===== config.mk =====
export PLATFORM = ihp-sg13g2
export DESIGN_NAME = fetch_sequencer
export DESIGN_NICKNAME = d
export VERILOG_FILES = /design/src/rtl/fetch_sequencer.sv
export SDC_FILE = /design/constraint.sdc
export NUM_CORES = 1
export LEC_CHECK = 0
export BUFFER_PORTS_ARGS = -buffer_cell sg13g2_buf_2
export CORE_UTILIZATION = 50
export DETAILED_ROUTE_END_ITERATION = 12
export GPL_TIMING_DRIVEN = 0
export PLACE_DENSITY = 0.8
export SLEW_MARGIN = 40
export SYNTH_ARGS = -nofsm -noshare
export SYNTH_HDL_FRONTEND = slang
export SYNTH_SLANG_ARGS = --single-unit

===== constraint.sdc =====
create_clock -name clk -period 1.55 [get_ports clk]
set_input_delay 0.155 -clock clk [delete_from_list [all_inputs] [get_ports clk]]
set_output_delay 0.155 -clock clk [all_outputs]
set_load 0.1 [all_outputs]

===== src/rtl/fetch_sequencer.sv =====
// fetch_sequencer: 6502 front end that loads PC from the reset vector, fetches opcode plus 0-2 operands, and issues to execute.
// Build option FETCH_SEQ_ILLEGAL_TRAP_EN: an unrecognised opcode halts the sequencer until reset instead of issuing as 1 byte.
module fetch_sequencer #(
    parameter int          ADDR_WIDTH   = 16,
    parameter logic [15:0] RESET_VECTOR = 16'hFFFC
) (
    input  logic                  clk,
    input  logic                  resetn,
    input  logic [7:0]            read_data,
    input  logic                  ready,
    output logic [ADDR_WIDTH-1:0] address,
    output logic                  rd_en,
    output logic [7:0]            opcode,
    output logic [7:0]            oper_lo,
    output logic [7:0]            oper_hi,
    output logic [1:0]            instr_len,
    output logic                  instr_valid,
    input  logic                  exec_done,
    input  logic                  pc_load,
    input  logic [ADDR_WIDTH-1:0] pc_load_value,
    output logic                  illegal,
    output logic [7:0]            debug_state,
    output logic [ADDR_WIDTH-1:0] debug_PC
);
    typedef enum logic [7:0] {
        RESET  = 8'h01,
        VEC_LO = 8'h02,
        VEC_HI = 8'h04,
        FETCH  = 8'h08,
        OPER1  = 8'h10,
        OPER2  = 8'h20,
        ISSUE  = 8'h40,
        HALT   = 8'h80
    } state_t;

    state_t                state, state_nx;
    logic [ADDR_WIDTH-1:0] pc, pc_nx;
    logic [7:0]            opcode_nx, oper_lo_nx, oper_hi_nx;
    logic [1:0]            len_nx, dec_len;
    logic                  illegal_nx;

    // Instruction length by opcode; 0 marks an unrecognised opcode.
    function automatic logic [1:0] decode_len(input logic [7:0] op);
        case (op)
            8'hEA, 8'hE8, 8'hCA, 8'hAA, 8'h60:        decode_len = 2'd1;
            8'hA9, 8'hA2, 8'hA5, 8'h85, 8'hD0, 8'hF0: decode_len = 2'd2;
            8'h4C, 8'h6C, 8'h20, 8'hAD, 8'h8D:        decode_len = 2'd3;
            default:                                  decode_len = 2'd0;
        endcase
    endfunction

    assign dec_len     = decode_len(read_data);
    assign debug_state = state;
    assign debug_PC    = pc;

    // State, PC and instruction registers; reset clears everything and abandons any read.
    always_ff @(posedge clk or negedge resetn) begin
        if (!resetn) begin
            state     <= RESET;
            pc        <= '0;
            opcode    <= 8'h00;
            oper_lo   <= 8'h00;
            oper_hi   <= 8'h00;
            instr_len <= 2'd0;
            illegal   <= 1'b0;
        end else begin
            state     <= state_nx;
            pc        <= pc_nx;
            opcode    <= opcode_nx;
            oper_lo   <= oper_lo_nx;
            oper_hi   <= oper_hi_nx;
            instr_len <= len_nx;
            illegal   <= illegal_nx;
        end
    end

    // Next state, register updates and memory/handshake outputs; nothing advances while ready is low.
    always_comb begin
        state_nx    = state;
        pc_nx       = pc;
        opcode_nx   = opcode;
        oper_lo_nx  = oper_lo;
        oper_hi_nx  = oper_hi;
        len_nx      = instr_len;
`ifdef FETCH_SEQ_ILLEGAL_TRAP_EN
        illegal_nx  = illegal;
`else
        illegal_nx  = 1'b0;
`endif
        rd_en       = 1'b0;
        address     = '0;
        instr_valid = 1'b0;
        case (state)
            RESET: state_nx = VEC_LO;
            VEC_LO: begin
                rd_en   = 1'b1;
                address = ADDR_WIDTH'(RESET_VECTOR);
                if (ready) begin
                    pc_nx    = ADDR_WIDTH'({pc[15:8], read_data});
                    state_nx = VEC_HI;
                end
            end
            VEC_HI: begin
                rd_en   = 1'b1;
                address = ADDR_WIDTH'(RESET_VECTOR + 16'd1);
                if (ready) begin
                    pc_nx    = ADDR_WIDTH'({read_data, pc[7:0]});
                    state_nx = FETCH;
                end
            end
            FETCH: begin
                rd_en   = 1'b1;
                address = pc;
                if (ready) begin
                    opcode_nx  = read_data;
                    pc_nx      = pc + ADDR_WIDTH'(1);
                    oper_lo_nx = 8'h00;
                    oper_hi_nx = 8'h00;
                    len_nx     = (dec_len == 2'd0) ? 2'd1 : dec_len;
                    illegal_nx = (dec_len == 2'd0);
`ifdef FETCH_SEQ_ILLEGAL_TRAP_EN
                    state_nx   = (dec_len == 2'd0) ? HALT : (dec_len == 2'd1) ? ISSUE : OPER1;
`else
                    state_nx   = (dec_len > 2'd1) ? OPER1 : ISSUE;
`endif
                end
            end
            OPER1: begin
                rd_en   = 1'b1;
                address = pc;
                if (ready) begin
                    oper_lo_nx = read_data;
                    pc_nx      = pc + ADDR_WIDTH'(1);
                    state_nx   = (instr_len == 2'd3) ? OPER2 : ISSUE;
                end
            end
            OPER2: begin
                rd_en   = 1'b1;
                address = pc;
                if (ready) begin
                    oper_hi_nx = read_data;
                    pc_nx      = pc + ADDR_WIDTH'(1);
                    state_nx   = ISSUE;
                end
            end
            ISSUE: begin
                instr_valid = 1'b1;
                if (exec_done) begin
                    pc_nx    = pc_load ? pc_load_value : pc;
                    state_nx = FETCH;
                end
            end
            default: state_nx = state;
        endcase
    end
endmodule


==> impl_metrics.py <==
metrics = {
    "sta": {
        "clock_skew_ps": 10.5,
        "rsz0062_at_grt": "true",
        "maxSlewHeadroom": 0.852,
        "layout_setup_ws_ps": -81.2,
        "worstMarginPinSlew_ps": 372,
        "fin_crit_ps": 1630,
        "slew_viol_final": 0,
        "hold_viol_final": 0,
        "drv_fanout": 0,
        "fmax_mhz": 613,
        "fin_crit_sh": 1.05,
        "setup_viol": 14,
        "whs_ps": 121,
    },
    "synth": {
        "synth_area_um2": 5530,
        "synth-main-ff-cell": "dfrbpq_1",
        "seq_area_frac_synth": 0.443,
        "ys_warn_count": 1,
        "synth_nets": 388,
        "yosys_register_bits": 50,
        "synth_cells": 359,
        "postSynthAreaPerCell_um2": 15.4,
        "synth.distinct_cells": 32,
    },
    "placement": {
        "place_congestion": 0.546,
        "hpwl_mm": 11.4,
        "port_buffers": 93,
        "dpl_cell_area_um2": 6720,
    },
    "layout": {
        "fin_util": 0.752,
        "area_delta_synth_final_pct": 45.4,
        "stdcell_area_um2": 8030,
        "diodes": 0,
        "drive_above_1_share": 0.357,
        "finalNetCount": 566,
        "layout_commonest_cell": "buf_2",
        "layout_common_cells": "87 x buf_2, 63 x buf_1, 40 x dfrbpq_1",
    },
    "worst_setup_path": {
        "endpoint_kind": "primary output",
        "crit_type": "reg2out",
        "crit_end": "address[12]",
        "startpoint": "debug_state[4]",
        "worst_ep_arrival_time_ps": 1480,
        "worstRegToRegCells": 12,
        "r2r_start": "debug_state[6]",
        "critPathRequiredTime_ps": 1390,
        "crit_fanout": 6,
        "worstSetupStartpointType": "flop",
        "rrSetupSlack_ps": 20,
        "r2r_end": "debug_PC[6]",
    },
    "floorplan": {
        "chipWidth_um": 140,
        "core_area_um2": 10700,
        "die_area_um2": 19600,
        "rows": 27,
        "die_h_um": 140,
        "nWellTaps": 0,
        "initial_core_util": 0.517,
        "io_pins": 98,
    },
    "global_routing": {
        "antenna_found_initial": 0,
        "gr-usage-all-layers": 0.112,
        "top_usage_layer": "Metal2",
        "globalRoutemetal4Util": 0.00998,
        "grt_overflow_total": 0,
        "grt_max_degree": 9,
        "grtUsagemetal3": 0.159,
        "metal2_usage": 0.298,
        "grt_pass1_vias": 3514,
        "grt_first_pass_wirelength_mm": 24.4,
    },
    "run": {
        "drv_cap": 0,
    },
    "min_path": {
        "hp-start": "ready",
        "min_path_type": "in2reg",
    },
    "clocking": {
        "clock-sinks": 50,
        "root_buffer": "buf_4",
        "ctsHoldBuffers": 0,
        "htreeDepth": 3,
        "clk_path_buf_depth": 2,
        "cts_tree": "done",
        "clk_latency_ps": 240,
        "clk_pin_slew_worst_paths_ps": 60,
        "numCtsBuffers": 9,
    },
    "power_and_ir_drop": {
        "ir_worst_vdd_uv": 11000,
        "p_leak_nw": 248,
        "power_density_nw_per_um2": 1080,
        "power_mw": 8.65,
    },
    "detailed_routing": {
        "via_per_inst": 6.73,
        "firstDrtPassIters": 5,
        "num_vias": 3641,
        "drt_iter0_markers": 526,
        "drc": 0,
        "post_drt_wl_per_cell_um": 31.2,
        "drt_wl_total_mm": 16.9,
        "ant_nets": 0,
    },
    "run_status": {
        "violations": "negative setup slack",
        "outcome": "complete, but fails checks",
    },
}
state kept, by name, indices dropped and copies added, names as in the netlist:
signal       cells
debug_state      7
illegal          1
instr_len        2
oper_hi          8
oper_lo          8
opcode           8
debug_PC        16
worst max-delay path: stages (launching register included):
cell,delay (ps)
dfrbpq_2,240
xor2_1,190
mux2_2,170
buf_8,80
nand2_2,60
buf_8,90
buf_1,90
o21ai_1,160
buf_8,160
per-layer routing:
layer   vias up  wire [um]
Metal4       13       1680
Metal1     1665          -
Metal5        -         55
Metal2     1698       8410
Metal3      265       6750
timing repair:
| item | in CTS | in global routing |
|---|---|---|
| setup buffers | 25 | 21 |
| gates cloned | 0 | 0 |
| gates resized for setup | 88 | 44 |
| pin swaps | 14 | 14 |
| endpoints found under the setup margin | 42 | 50 |
synth_stat cells, types with 12 or more instances:
master / n / area, um^2
dfrbpq_1: 50 / 2450
a22oi_1: 27 / 293
a221oi_1: 12 / 174
inv_1: 33 / 180
buf_1: 17 / 123
a21oi_1: 15 / 136
mux2_1: 14 / 254
nand2b_1: 12 / 109
nor2_1: 23 / 167
a21o_1: 16 / 203
nand2_1: 18 / 131
o21ai_1: 30 / 272
and2_1: 12 / 109
nor3_1: 14 / 127
final cells by class:
class / count / area [um^2]
tie: 1 / 7.26
timing repair buffer: 171 / 2130
inverter: 33 / 189
fill: 436 / 2650
buffer: 26 / 372
multi-input combinational: 245 / 2710
sequential: 50 / 2470
clock inverter: 6 / 32.7
clock buffer: 9 / 131
how the worst min path moves through the flow:
stage / cells past startpoint / end / slack [ps]
global route: 2 / debug_state[3] / 100
detailed placement: 2 / opcode[3] / 280
global placement: 2 / opcode[6] / 270
floorplan: 0 / debug_PC[10] / 250
CTS: 2 / debug_state[3] / 100
finish: 2 / debug_state[3] / 120
power breakdown:
group | total [mW] | switching [mW] | internal, mW
clock network | 0.531 | 0.305 | 0.226
registers | 2.48 | 0.240 | 2.24
logic | 5.64 | 3.46 | 2.17
total | 8.65 | 4.01 | 4.64
stage by stage:
stage | setup WS, ps | instances | setup TNS, ps
after floorplan | -224 | 359 | -876
after global placement | -33.3 | 452 | -319
after detailed placement | -394 | 486 | -7000
after CTS | -2.44 | 524 | -2.47
after global routing | -174 | 541 | -1970
final | -81.2 | 541 | -267
cell families after synthesis:
logic type / Yosys count / share of synthesized area
simple gates: 120 / 0.199
compound gates: 104 / 0.206
buf+inv: 63 / 0.0860
flops: 50 / 0.443
mux: 14 / 0.0460
xor+xnor: 7 / 0.0184
other cells: 1 / 0.00131
(Power assumes the default switching activity.)
